===== src/rtl/mem_stage_if.sv =====
// Data-cache <-> memory-controller request bus: line fill and dirty-line eviction.
interface mem_stage_if #(
    parameter int unsigned MADDR_W   = 26,
    parameter int unsigned LINE_BITS = 128
);
    logic                 mem_req;
    logic                 mem_is_write;
    logic [MADDR_W-1:0]   mem_addr;
    logic [LINE_BITS-1:0] mem_wdata;
    logic [LINE_BITS-1:0] mem_rdata;
    logic                 mem_rdata_rdy;
    logic                 mem_wr_ack;

    modport master (
        output mem_req, mem_is_write, mem_addr, mem_wdata,
        input  mem_rdata, mem_rdata_rdy, mem_wr_ack
    );

    modport slave (
        input  mem_req, mem_is_write, mem_addr, mem_wdata,
        output mem_rdata, mem_rdata_rdy, mem_wr_ack
    );
endinterface


===== src/rtl/mem_stage.sv =====
// Pipeline memory stage: direct-mapped write-back/write-allocate data cache with
// miss FSM (evict dirty victim, then fill) and registered write-back latch.
module mem_stage #(
    parameter int unsigned LINES     = 4,
    parameter int unsigned LINE_BITS = 128,
    parameter int unsigned MADDR_W   = 26
) (
    input  logic        clk,
    input  logic        reset,
    input  logic        wrt_en,
    input  logic [31:0] alu_result,
    input  logic [31:0] store_data,
    input  logic [4:0]  regD_in,
    input  logic        WB_EN_in,
    input  logic        MEM_R_EN,
    input  logic        MEM_W_EN,
    input  logic        MEM_TO_REG,
    output logic [31:0] wb_data,
    output logic [4:0]  wb_regD,
    output logic        wb_en,
    output logic        block_pipe_data_cache,
    mem_stage_if.master mem
);
    localparam int unsigned IDX_W  = $clog2(LINES);
    localparam int unsigned OFF_W  = $clog2(LINE_BITS / 8);
    localparam int unsigned WSEL_W = $clog2(LINE_BITS / 32);
    localparam int unsigned TAG_W  = MADDR_W - IDX_W;

    typedef enum logic [1:0] {IDLE, EVICT, FILL} state_t;

    state_t state, next_state;

    logic [LINE_BITS-1:0] lines [LINES];
    logic [TAG_W-1:0]     tags  [LINES];
    logic [LINES-1:0]     valid;
    logic [LINES-1:0]     dirty;

    logic                 req_q, req_d;
    logic                 is_write_q, is_write_d;
    logic [MADDR_W-1:0]   addr_q, addr_d;
    logic [LINE_BITS-1:0] wdata_q, wdata_d;
    logic                 fill_done, evict_done;

    // Address decode of the current access
    logic [MADDR_W-1:0]   line_addr;
    logic [IDX_W-1:0]     idx;
    logic [TAG_W-1:0]     tag;
    logic [WSEL_W-1:0]    wsel;
    logic [LINE_BITS-1:0] line_sel;
    logic [31:0]          word;
    logic                 unused_addr_bits;

    assign line_addr        = alu_result[OFF_W+MADDR_W-1:OFF_W];
    assign idx              = line_addr[IDX_W-1:0];
    assign tag              = line_addr[MADDR_W-1:IDX_W];
    assign wsel             = alu_result[OFF_W-1:2];
    assign line_sel         = lines[idx];
    assign word             = line_sel[{wsel, 5'b0} +: 32];
    assign unused_addr_bits = ^{alu_result[31:OFF_W+MADDR_W], alu_result[1:0]};

    logic mem_op, hit, miss, store_commit;

    assign mem_op       = MEM_R_EN | MEM_W_EN;
    assign hit          = valid[idx] & (tags[idx] == tag);
    assign miss         = (state == IDLE) & mem_op & ~hit;
    assign block_pipe_data_cache = (state != IDLE) | miss;
    assign store_commit = wrt_en & ~block_pipe_data_cache & MEM_W_EN;

    assign mem.mem_req      = req_q;
    assign mem.mem_is_write = is_write_q;
    assign mem.mem_addr     = addr_q;
    assign mem.mem_wdata    = wdata_q;

    // Miss FSM: next state and next bus request
    always_comb begin
        next_state = state;
        req_d      = req_q;
        is_write_d = is_write_q;
        addr_d     = addr_q;
        wdata_d    = wdata_q;
        fill_done  = 1'b0;
        evict_done = 1'b0;
        case (state)
            IDLE: begin
                if (miss) begin
                    req_d = 1'b1;
                    if (valid[idx] & dirty[idx]) begin
                        next_state = EVICT;
                        is_write_d = 1'b1;
                        addr_d     = {tags[idx], idx};
                        wdata_d    = line_sel;
                    end else begin
                        next_state = FILL;
                        is_write_d = 1'b0;
                        addr_d     = line_addr;
                    end
                end
            end
            EVICT: begin
                if (mem.mem_wr_ack) begin
                    evict_done = 1'b1;
                    next_state = FILL;
                    is_write_d = 1'b0;
                    addr_d     = line_addr;
                end
            end
            FILL: begin
                if (mem.mem_rdata_rdy) begin
                    fill_done  = 1'b1;
                    next_state = IDLE;
                    req_d      = 1'b0;
                    is_write_d = 1'b0;
                end
            end
            default: next_state = IDLE;
        endcase
    end

    // Control state, line status bits and write-back latch
    always_ff @(posedge clk) begin
        if (reset) begin
            state      <= IDLE;
            req_q      <= 1'b0;
            is_write_q <= 1'b0;
            addr_q     <= '0;
            wdata_q    <= '0;
            valid      <= '0;
            dirty      <= '0;
            wb_data    <= '0;
            wb_regD    <= '0;
            wb_en      <= 1'b0;
        end else begin
            state      <= next_state;
            req_q      <= req_d;
            is_write_q <= is_write_d;
            addr_q     <= addr_d;
            wdata_q    <= wdata_d;
            if (fill_done) begin
                valid[idx] <= 1'b1;
                dirty[idx] <= 1'b0;
            end
            if (evict_done) dirty[idx] <= 1'b0;
            if (store_commit) dirty[idx] <= 1'b1;
            if (wrt_en) begin
                if (block_pipe_data_cache) begin
                    wb_en <= 1'b0;
                end else begin
                    wb_data <= MEM_TO_REG ? word : alu_result;
                    wb_regD <= regD_in;
                    wb_en   <= WB_EN_in;
                end
            end
        end
    end

    // Line data and tags; status bits alone decide validity, so no reset here
    always_ff @(posedge clk) begin
        if (fill_done && !reset) begin
            lines[idx] <= mem.mem_rdata;
            tags[idx]  <= tag;
        end else if (store_commit) begin
            lines[idx][{wsel, 5'b0} +: 32] <= store_data;
        end
    end
endmodule


===== src/flat_wrapper.sv =====
// flat-port wrapper written by rule: the top's interface ports become plain ports
module mem_stage_flat 
#(
    parameter int unsigned LINES     = 4,
    parameter int unsigned LINE_BITS = 128,
    parameter int unsigned MADDR_W   = 26
)
  (clk, reset, wrt_en, alu_result, store_data, regD_in, WB_EN_in, MEM_R_EN, MEM_W_EN, MEM_TO_REG, wb_data, wb_regD, wb_en, block_pipe_data_cache, mem_mem_req, mem_mem_is_write, mem_mem_addr, mem_mem_wdata, mem_mem_rdata, mem_mem_rdata_rdy, mem_mem_wr_ack);
  mem_stage_if #(.MADDR_W(MADDR_W), .LINE_BITS(LINE_BITS)) mem_i ();
  input  logic clk;
  input  logic reset;
  input  logic wrt_en;
  input  logic [31:0] alu_result;
  input  logic [31:0] store_data;
  input  logic [4:0] regD_in;
  input  logic WB_EN_in;
  input  logic MEM_R_EN;
  input  logic MEM_W_EN;
  input  logic MEM_TO_REG;
  output logic [31:0] wb_data;
  output logic [4:0] wb_regD;
  output logic wb_en;
  output logic block_pipe_data_cache;
  output wire logic [$bits(mem_i.mem_req)-1:0] mem_mem_req;
  output wire logic [$bits(mem_i.mem_is_write)-1:0] mem_mem_is_write;
  output wire logic [$bits(mem_i.mem_addr)-1:0] mem_mem_addr;
  output wire logic [$bits(mem_i.mem_wdata)-1:0] mem_mem_wdata;
  input wire logic [$bits(mem_i.mem_rdata)-1:0] mem_mem_rdata;
  input wire logic [$bits(mem_i.mem_rdata_rdy)-1:0] mem_mem_rdata_rdy;
  input wire logic [$bits(mem_i.mem_wr_ack)-1:0] mem_mem_wr_ack;
  assign mem_mem_req = mem_i.mem_req;
  assign mem_mem_is_write = mem_i.mem_is_write;
  assign mem_mem_addr = mem_i.mem_addr;
  assign mem_mem_wdata = mem_i.mem_wdata;
  assign mem_i.mem_rdata = mem_mem_rdata;
  assign mem_i.mem_rdata_rdy = mem_mem_rdata_rdy;
  assign mem_i.mem_wr_ack = mem_mem_wr_ack;
  mem_stage #(.LINES(LINES), .LINE_BITS(LINE_BITS), .MADDR_W(MADDR_W)) u_core (.clk(clk), .reset(reset), .wrt_en(wrt_en), .alu_result(alu_result), .store_data(store_data), .regD_in(regD_in), .WB_EN_in(WB_EN_in), .MEM_R_EN(MEM_R_EN), .MEM_W_EN(MEM_W_EN), .MEM_TO_REG(MEM_TO_REG), .wb_data(wb_data), .wb_regD(wb_regD), .wb_en(wb_en), .block_pipe_data_cache(block_pipe_data_cache), .mem(mem_i));
endmodule

===== config.mk =====
export PLATFORM = ihp-sg13g2
export DESIGN_NAME = mem_stage_flat
export DESIGN_NICKNAME = d
export VERILOG_FILES = /design/src/rtl/mem_stage_if.sv /design/src/rtl/mem_stage.sv /design/src/flat_wrapper.sv
export SDC_FILE = /design/constraint.sdc
export NUM_CORES = 1
export LEC_CHECK = 0
export BUFFER_PORTS_ARGS = -buffer_cell sg13g2_buf_2
export CAP_MARGIN = 20
export CELL_PAD_IN_SITES_DETAIL_PLACEMENT = 2
export CELL_PAD_IN_SITES_GLOBAL_PLACEMENT = 2
export CORE_MARGIN = 20
export CORE_UTILIZATION = 42
export DETAILED_ROUTE_END_ITERATION = 10
export GPL_TIMING_DRIVEN = 0
export PLACE_DENSITY = 0.93
export SYNTH_ARGS = -nofsm -noshare
export SYNTH_HDL_FRONTEND = slang
export SYNTH_SLANG_ARGS = --single-unit

===== constraint.sdc =====
create_clock -name clk -period 2.37 [get_ports clk]
set_input_delay 0.3555 -clock clk [delete_from_list [all_inputs] [get_ports clk]]
set_output_delay 0.3555 -clock clk [all_outputs]
set_load 0.005 [all_outputs]

## Word-level counts from Yosys, hierarchy flattened

Memory sizes are Yosys's and may differ from the RTL's.
Index checks and enable logic that the tools add are counted.

- Equal/unequal tests: 6
- Bitwise gates (word level): 143
- Shift operators: 3
- Multiplexer cells: 166
- Reductions and logical operators: 14
- Magnitude comparators: 2
- Add/sub/neg operators: 1

Operators with widths:

| cell | number |
|---|---|
| $mux 1 | 145 |
| $or 1x1->1 | 130 |
| $mux 128 | 1 |
| $shift 32x9->128 const A | 1 |
| $shiftx 128x8->32 | 1 |
| $shiftx 32x9->128 | 1 |
| $mux 26 | 3 |
| $pmux 26 s2 | 1 |
| $mux 32 | 1 |
| $eq 24x24->1 | 1 |
| $mux 4 | 5 |
| $reduce_and 3->1 | 4 |
| $neg 7->9 | 1 |
| $and 4x4->4 | 2 |
| $mux 2 | 4 |
| $or 4x4->4 | 2 |
| $and 1x1->1 | 6 |
| $pmux 2 s3 | 1 |
| $reduce_bool 2->1 | 3 |
| $bmux 1 s2 | 2 |
| $ne 2x2->1 const B | 2 |
| $not 4->4 | 1 |
| $reduce_and 4->1 | 1 |
| $lt 2x3->1 const B | 1 |
| other kinds (13) | 15 |

- Output and inout bits: 195
- Memories: 2
- Bits in writable memories: 608
- Word-level logic and storage cells: 347
- Bits in registers: 204
- Input port bits: 206

Memories:

| memory | depth | bits a word | read ports | clocked after memory_dff | wr ports | line | source |
|---|---|---|---|---|---|---|---|
| u_core.lines | 4 | 128 | 1 | 0 | 1 | mem_stage.sv:33 | `logic [LINE_BITS-1:0] lines [LINES];` |
| u_core.tags | 4 | 24 | 1 | 0 | 1 | mem_stage.sv:34 | `logic [TAG_W-1:0] tags [LINES];` |

## Depth between registers and ports, before layout

Gate-level depths: netlist (run 1).

- Depth in word-level cells: 13
- Depth in mapped cells: 15
- Depth with buffers taken out: 8

## Worst setup path before layout (run 1)

Ideal clock, no wire load.

- Path type: input-to-reg
- Start point: input alu_result[4]
- End point: memory u_core.lines[3][10]
- Setup slack: 0.344 ns
- Arrival: 1.904 ns
- Stages on the path: 14
- Setup time: 0.122 ns
- Cells stage by stage: buf_8 buf_8 mux4_1 xor2_1 nor4_1 nand4_1 buf_2 buf_4 nor3_2 buf_8 or2_2 buf_16 buf_16 o21ai_1

- Word-level cells in the longest chain between the ends: 13
- Elaborated cells on any way between the ends: 16
- Those cells by class: eq/ne: 1; mux: 6; bitwise: 8; memory: 1

RTL lines:

| what | line | source |
|---|---|---|
| from (decl) | flat_wrapper.sv:13 | `input logic [31:0] alu_result;` |
| $mem_v2 4x24 or $bmux 1 s2 (tied branches) | - |  |
| $eq 24x24->1 or $mux 1 (tied branches) | mem_stage.sv:64 | `assign hit = valid[idx] & (tags[idx] == tag);` |
| $and 1x1->1 | mem_stage.sv:64 |  |
| $not 1->1 | mem_stage.sv:65 | `assign miss = (state == IDLE) & mem_op & ~hit;` |
| $and 1x1->1 | mem_stage.sv:65 |  |
| $or 1x1->1 | mem_stage.sv:66 | `assign block_pipe_data_cache = (state != IDLE) \| miss;` |
| $not 1->1 (no line) | - |  |
| $and 1x1->1 (2 in a row) | mem_stage.sv:67 | `assign store_commit = wrt_en & ~block_pipe_data_cache & MEM_W_EN;` |
| $mux 1 | mem_stage.sv:161 | `end else if (store_commit) begin` |
| $mux 1 | mem_stage.sv:158 | `if (fill_done && !reset) begin` |
| $mux 128 (not written as such) | mem_stage.sv:162 | `lines[idx][{wsel, 5'b0} +: 32] <= store_data;` |
| $mux 1 (no line) or $or 1x1->1 (tied branches) | - |  |
| to (decl) | mem_stage.sv:33 |  |

Parallel ways exist; a longest one is shown, timed or not. The select of a mux whose other input is x is not followed.

## Worst setup path after layout (run 1)

- Start point: input alu_result[5]
- End point: memory u_core.lines[0][95]

Same word-level chain as after synthesis.

==> results.py, run 1 <==
metrics = {
    "run_status": {
        "failed_checks": "max-fanout violations, negative setup slack",
        "outcome": "finished with violations",
    },
    "grt": {
        "grt_max_degree": 17,
        "overflow": 0,
        "grt_pass1_vias": 44500,
        "grt_pass1_wl_um": 519000,
        "grt_antenna_before_repair": 4,
        "grtUsageTotal_pct": 23.1,
    },
    "finish": {
        "syn_to_final_growth_pct": 31.5,
        "final_util_pct": 56.0,
        "drive_gt1_share_pct": 18.1,
        "nNetsFinal": 5914,
    },
    "yosys": {
        "yosys_warnings": 1,
        "synth_seq_cells": 812,
        "synthCells": 3952,
        "syn_area_um2": 75700,
        "synth_area_per_cell_um2": 19.1,
        "ys_seq_area_share_pct": 52.6,
        "ys_types": 37,
    },
    "detailed_routing": {
        "ant_nets": 0,
        "via_per_inst": 8.63,
        "drt_pre_antenna_iters": 5,
        "wl_um": 430000,
        "wire_per_inst_um": 75.3,
        "drt_iter0_markers": 7994,
        "drc": 0,
        "vias": 49300,
    },
    "job": {
        "maxCapViolCount": 0,
    },
    "worst_setup_path": {
        "end_kind": "register",
        "cp.arrival_ns": 3.31,
        "crit_type": "input port to register",
        "cp.required_ns": 2.57,
        "critPathLaunchType": "input port",
        "worstPathMaxFanout": 8,
    },
    "sta": {
        "drv_fanout": 2,
        "fmax_mhz": 321,
        "hold_violations": 0,
        "rsz0062_at_grt": "true",
        "post-route-worst-setup-slack_ns": -0.741,
        "slew_viol_final": 0,
        "hold_slack_ns": 0.183,
        "worst_pin_slew_ns": 0.678,
        "slew_headroom_pct": 73.0,
        "clock_skew_ns": 0.0225,
        "fin_crit_sh_pct": 131,
        "setup_viol": 778,
        "period_needed_ns": 3.11,
    },
    "place": {
        "dpl.hpwl_um": 253000,
        "gp_congestion": 0.536,
        "portBuffers": 337,
    },
    "power": {
        "leakage_nw": 5670,
        "p_comb_share_pct": 15.7,
        "power_density_nw_per_um2": 443,
        "total_power_w": 0.0441,
        "seq_power_share_pct": 54.4,
        "power.switching_w": 0.0116,
        "power.share.clock_pct": 29.8,
        "swShare_pct": 26.3,
        "p_int_w": 0.0325,
        "peakVddDrop_mv": 16.5,
    },
    "clock_tree": {
        "clock_sinks": 812,
        "clkTransAtPathRegs_ns": 0.03,
        "cts_tree": "done",
        "numCtsBuffers": 119,
        "htree_levels": 4,
        "clock_latency_ns": 0.39,
        "cts_root_buffer": "buf_16",
        "cts_hold_buf": 0,
        "clk_path_buf_depth": 3,
    },
    "floorplanning": {
        "io_pins": 401,
        "n_tap_cell": 0,
        "die_h_um": 464,
        "core-area_um2": 178000,
        "die_area_um2": 216000,
        "die_w_um": 464,
        "rows": 111,
        "start_util_pct": 42.6,
    },
    "worst_hold_path": {
        "hold_path.class": "input port to register",
    },
}
[synth_stat cells]
| library cell | n | area [um^2] |
|---|---|---|
| mux2_2 | 1 | 20.0 |
| buf_16 | 36 | 1630 |
| buf_4 | 15 | 218 |
| nand2b_1 | 24 | 218 |
| nand4_1 | 23 | 250 |
| or2_2 | 9 | 98.0 |
| and3_1 | 3 | 38.1 |
| mux4_1 | 177 | 6740 |
| buf_1 | 206 | 1500 |
| and4_1 | 2 | 29.0 |
| or3_1 | 1 | 12.7 |
| nand2_2 | 1 | 10.9 |
| a22oi_1 | 518 | 5620 |
| nand3b_1 | 2 | 25.4 |
| mux2_1 | 145 | 2630 |
| nand3_1 | 6 | 54.4 |
| nor3_1 | 39 | 354 |
| nor2_1 | 78 | 566 |
| dfrbpq_1 | 812 | 39800 |
| o21ai_1 | 583 | 5290 |
| xnor2_1 | 14 | 203 |
| nor4_1 | 4 | 43.5 |
| and2_1 | 6 | 54.4 |
| nand2_1 | 296 | 2150 |
| inv_1 | 547 | 2980 |
| tiehi | 1 | 7.26 |
| or4_1 | 2 | 29.0 |
| a221oi_1 | 26 | 377 |
| nor2b_1 | 15 | 136 |
| a21o_1 | 9 | 114 |
| buf_8 | 83 | 1960 |
| a21oi_1 | 149 | 1350 |
| xor2_1 | 4 | 58.1 |
| or2_1 | 14 | 127 |
| inv_2 | 1 | 7.26 |
| buf_2 | 91 | 826 |
| nor3_2 | 9 | 147 |
[cell type report]
cell class                      instances  area, um^2
Antenna cell                            1        5.44
Buffer                                421        6730
Clock buffer                          129        5850
Clock inverter                          1        10.9
Fill cell                           10100       78300
Inverter                              548        2980
Multi-Input combinational cell       2160       27000
Sequential cell                       812       39800
Tie cell                              812        5890
Timing Repair Buffer                  834       11300
[path summary, 6_finish.rpt]
kind                                              start                       to  slack [ns]  cells past startpoint
worst max-delay path                      alu_result[5]      u_core.lines[0][95]       -0.74                     23
worst min-delay path                         regD_in[0]        u_core.wb_regD[0]        0.18                      3
worst max register to register       u_core.tags[2][13]      u_core.lines[0][95]       -0.62                     19
worst min register to register  u_core.mem.mem_addr[20]  u_core.mem.mem_addr[20]        0.30                      2
[worst max-delay path, stage by stage]
cell     delay (ns)
buf_16         0.05
buf_16         0.07
buf_4          0.11
buf_16         0.10
mux2_2         0.21
a22oi_1        0.17
nand4_1        0.23
o21ai_1        0.23
nand4_1        0.35
buf_2          0.17
buf_8          0.08
buf_16         0.07
buf_1          0.10
buf_16         0.10
buf_8          0.08
nor3_2         0.14
buf_8          0.14
buf_8          0.07
buf_8          0.08
buf_8          0.08
buf_8          0.09
a22oi_1        0.07
o21ai_1        0.14
[through the flow]
step | instances | instance area (um^2) | setup TNS (ns) | setup slack (ns)
2_1_floorplan | 4763 | 81600 | 0 | 0.344
3_3_place_gp | 5100 | 84600 | -164.90 | -0.564
3_5_place_dp | 5424 | 87000 | -1402.25 | -2.50
4_1_cts | 5674 | 98000 | -23.56 | -0.260
5_1_grt | 5717 | 99500 | -214.73 | -0.641
6_report | 5718 | 99500 | -296.49 | -0.741
[power groups by stage]
stage | sequential, W | clock (W) | combinational (W)
2_1_floorplan | 0.0229 | 0 | 0.00327
5_1_grt | 0.0240 | 0.0133 | 0.00701
3_3_place_gp | 0.0232 | 0 | 0.00473
4_1_cts | 0.0235 | 0.0124 | 0.00571
3_5_place_dp | 0.0234 | 0 | 0.00519
6_report | 0.0240 | 0.0132 | 0.00694
[placed cells by master (no fill, tap or decap), types with 23 or more instances in the layout]
master    Yosys  layout
dfrbpq_1    812     805
buf_16       36     255
buf_2        91     478
inv_1       547     547
mux4_1      177     177
a21oi_1     149     143
nor2_1       78      74
a22oi_1     518     518
buf_4        15      66
buf_1       206     415
nand4_1      23      23
nand2_1     296     286
a221oi_1     26      26
o21ai_1     583     583
tiehi         1     812
buf_8        83     170
nor3_1       39      30
nand2b_1     24      24
mux2_1      145     144
[flip-flops by register name (all words and copies together) (netlist names), 4 cells and up]
register / cells
u_core.mem.mem_wdata: 128
u_core.mem.mem_addr: 26
u_core.valid: 4
u_core.lines: 512
u_core.wb_regD: 5
u_core.dirty: 4
u_core.wb_data: 32
u_core.tags: 96
[kinds of logic (layout without fill, tap and decap cells)]
kind of cell | after synthesis | count (layout) | share of synthesized area, %
buf+inv | 979 | 1933 | 12.0
mux | 323 | 323 | 12.4
flops | 812 | 812 | 52.6
compound gates | 1285 | 1285 | 16.9
other cells | 1 | 813 | 0.00959
xor+xnor | 18 | 18 | 0.345
simple gates | 534 | 534 | 5.74
[routing by layer]
metal   track usage [%]  wire length [um]  part of all wire [%]  vias to the layer above
Metal3             31.0            159000                    37                     6396
Metal2             53.0            176000                    41                    25100
Metal1                -                 -                     -                    17400
Metal5            0.521              4570                   1.1                        -
Metal4             10.9             90600                    21                      381
[what timing repair did]
item	4_1_cts	5_1_grt
pin swaps	77	51
resized for setup	579	135
endpoints found under the setup margin	813	740
setup buffers	130	55
(Power assumes the default switching activity.)
==> run 2, diff against run 1 <==
Settings changed: RECOVER_POWER from default to 50, SETUP_SLACK_MARGIN from default to 0.4.
==> results.py, run 2 (synthesis gave the netlist of run 1 again) <==
metrics = {
    "sta": {
        "period_needed_ns": 3.01,
        "fmax_mhz": 333,
        "hold_violations": 0,
        "worst_pin_slew_ns": 0.706,
        "finalSetupTns_ns": -261.26,
        "slew_viol_final": 0,
        "setup_viol": 723,
        "drv_fanout": 1,
        "slew_headroom_pct": 71.9,
        "clock_skew_ns": 0.0240,
        "post-route-worst-setup-slack_ns": -0.637,
        "rsz0062_at_grt": "true",
        "hold_slack_ns": 0.156,
        "fin_crit_sh_pct": 127,
    },
    "floorplanning": {
        "start_util_pct": 42.6,
        "io_pins": 401,
        "rows": 111,
        "die_w_um": 464,
        "n_tap_cell": 0,
        "core-area_um2": 178000,
        "die_h_um": 464,
        "die_area_um2": 216000,
    },
    "clock_tree": {
        "clkTransAtPathRegs_ns": 0.03,
        "cts_hold_buf": 0,
        "clk_path_buf_depth": 3,
        "cts_tree": "done",
        "cts_root_buffer": "buf_16",
        "htree_levels": 4,
        "numCtsBuffers": 119,
        "clock_sinks": 812,
        "clock_latency_ns": 0.40,
    },
    "grt": {
        "overflow": 0,
        "grtUsageTotal_pct": 24.1,
        "grt_max_degree": 17,
        "grt_pass1_vias": 45200,
        "grt_pass1_wl_um": 538000,
        "grt_antenna_before_repair": 7,
    },
    "detailed_routing": {
        "vias": 50900,
        "drt_iter0_markers": 9174,
        "wire_per_inst_um": 78.7,
        "via_per_inst": 8.78,
        "wl_um": 456000,
        "ant_nets": 0,
        "drt_pre_antenna_iters": 5,
        "drc": 0,
    },
    "finish": {
        "nNetsFinal": 5986,
        "syn_to_final_growth_pct": 35.7,
        "most-common-layout-cells": "812 x tiehi, 801 x dfrbpq_1, 583 x o21ai_1",
        "drive_gt1_share_pct": 17.7,
        "largest-register": "u_core.lines",
        "fillCellCount": 9956,
        "fin_area_um2": 103000,
        "final_common_cell": "tiehi",
        "largest_register_ffs": 512,
        "final_util_pct": 57.7,
    },
    "power": {
        "leakage_nw": 5570,
        "power_density_nw_per_um2": 436,
        "peakVddDrop_mv": 23.0,
        "total_power_w": 0.0448,
    },
    "worst_hold_path": {
        "hold_path.class": "input port to register",
    },
    "place": {
        "portBuffers": 337,
        "gp_congestion": 0.539,
        "placed_cell_area_um2": 87000,
        "dpl.hpwl_um": 256000,
    },
    "worst_setup_path": {
        "end_kind": "register",
        "critPathLaunchType": "input port",
        "cp.required_ns": 2.59,
        "cpMaxStageDelayCell": "nor4_2",
        "crit_type": "input port to register",
        "cpPeakStageDelay_ns": 0.24,
        "worstPathMaxFanout": 8,
        "path_buf_inv": 18,
        "cp.arrival_ns": 3.23,
        "crit_family": "buffers and inverters",
    },
    "job": {
        "maxCapViolCount": 0,
    },
    "run_status": {
        "failed_checks": "max-fanout violations, negative setup slack",
        "outcome": "finished with violations",
    },
}
[run 2: changes by cell type in the layout (fill, tap and decap cells not counted), moves of 15 or more]
cell     previous run  this run
buf_2             478       295
buf_1             415       579
buf_8             170       232
buf_16            255       299
nand2_1           286       243
nand2_2            11        54
a21oi_1           143       117
a21oi_2             6        32
buf_4              66        51
[run 2: final cells by class]
type | instances | area (um^2) | share of cell area, %
Sequential cell | 812 | 39800 | 38.8
Multi-Input combinational cell | 2160 | 27300 | 26.6
Timing Repair Buffer | 896 | 13100 | 12.8
Buffer | 431 | 7650 | 7.46
Tie cell | 812 | 5890 | 5.74
Clock buffer | 129 | 5850 | 5.70
Inverter | 548 | 2980 | 2.91
Antenna cell | 3 | 16.3 | 0.0159
Clock inverter | 1 | 10.9 | 0.0106
[run 2: path summary, 6_finish.rpt]
path | start | to | slack (ns) | depth (start not counted)
setup / recovery | alu_result[5] | u_core.lines[3][101] | -0.64 | 25
hold reg to reg | u_core.mem.mem_wdata[75] | u_core.mem.mem_wdata[75] | 0.30 | 2
hold / removal | regD_in[3] | u_core.wb_regD[3] | 0.16 | 3
setup reg to reg | u_core.tags[3][3] | u_core.lines[2][22] | -0.61 | 20
[run 2: metrics by stage]
step                instances  worst slack, ns
finish                   5792           -0.637
global route             5790           -0.686
CTS                      5707           -0.244
detailed placement       5424            -2.43
global placement         5100           -0.551
floorplan                4763            0.402
[run 2: worst register-to-register path, stage by stage (launching register included)]
cell	delay, ns
dfrbpq_1	0.23
mux4_1	0.26
xnor2_1	0.27
nand4_1	0.25
nor2_2	0.12
nand4_1	0.26
buf_2	0.18
buf_8	0.10
buf_16	0.08
buf_8	0.07
buf_16	0.07
nor3_2	0.12
buf_8	0.13
or2_2	0.11
buf_8	0.09
buf_8	0.07
buf_8	0.07
buf_16	0.07
buf_16	0.07
buf_16	0.08
o21ai_1	0.12
[run 2: repair_timing]
| action | in CTS | in global routing |
|---|---|---|
| resized for setup | 709 | 300 |
| setup buffers | 153 | 82 |
| pin swaps | 125 | 75 |
| endpoints found under the setup margin | 813 | 771 |
[run 2: metal layers]
metal	wire length, um	global-route usage (%)
Metal4	102000	12.8
Metal3	167000	31.9
Metal5	5750	0.410
Metal2	181000	54.8
[run 2: where the power goes]
group | total (W) | internal [W] | switching [W]
clock | 0.0134 | 0.00792 | 0.00546
combinational | 0.00725 | 0.00247 | 0.00478
sequential | 0.0241 | 0.0222 | 0.00195
total | 0.0448 | 0.0326 | 0.0122
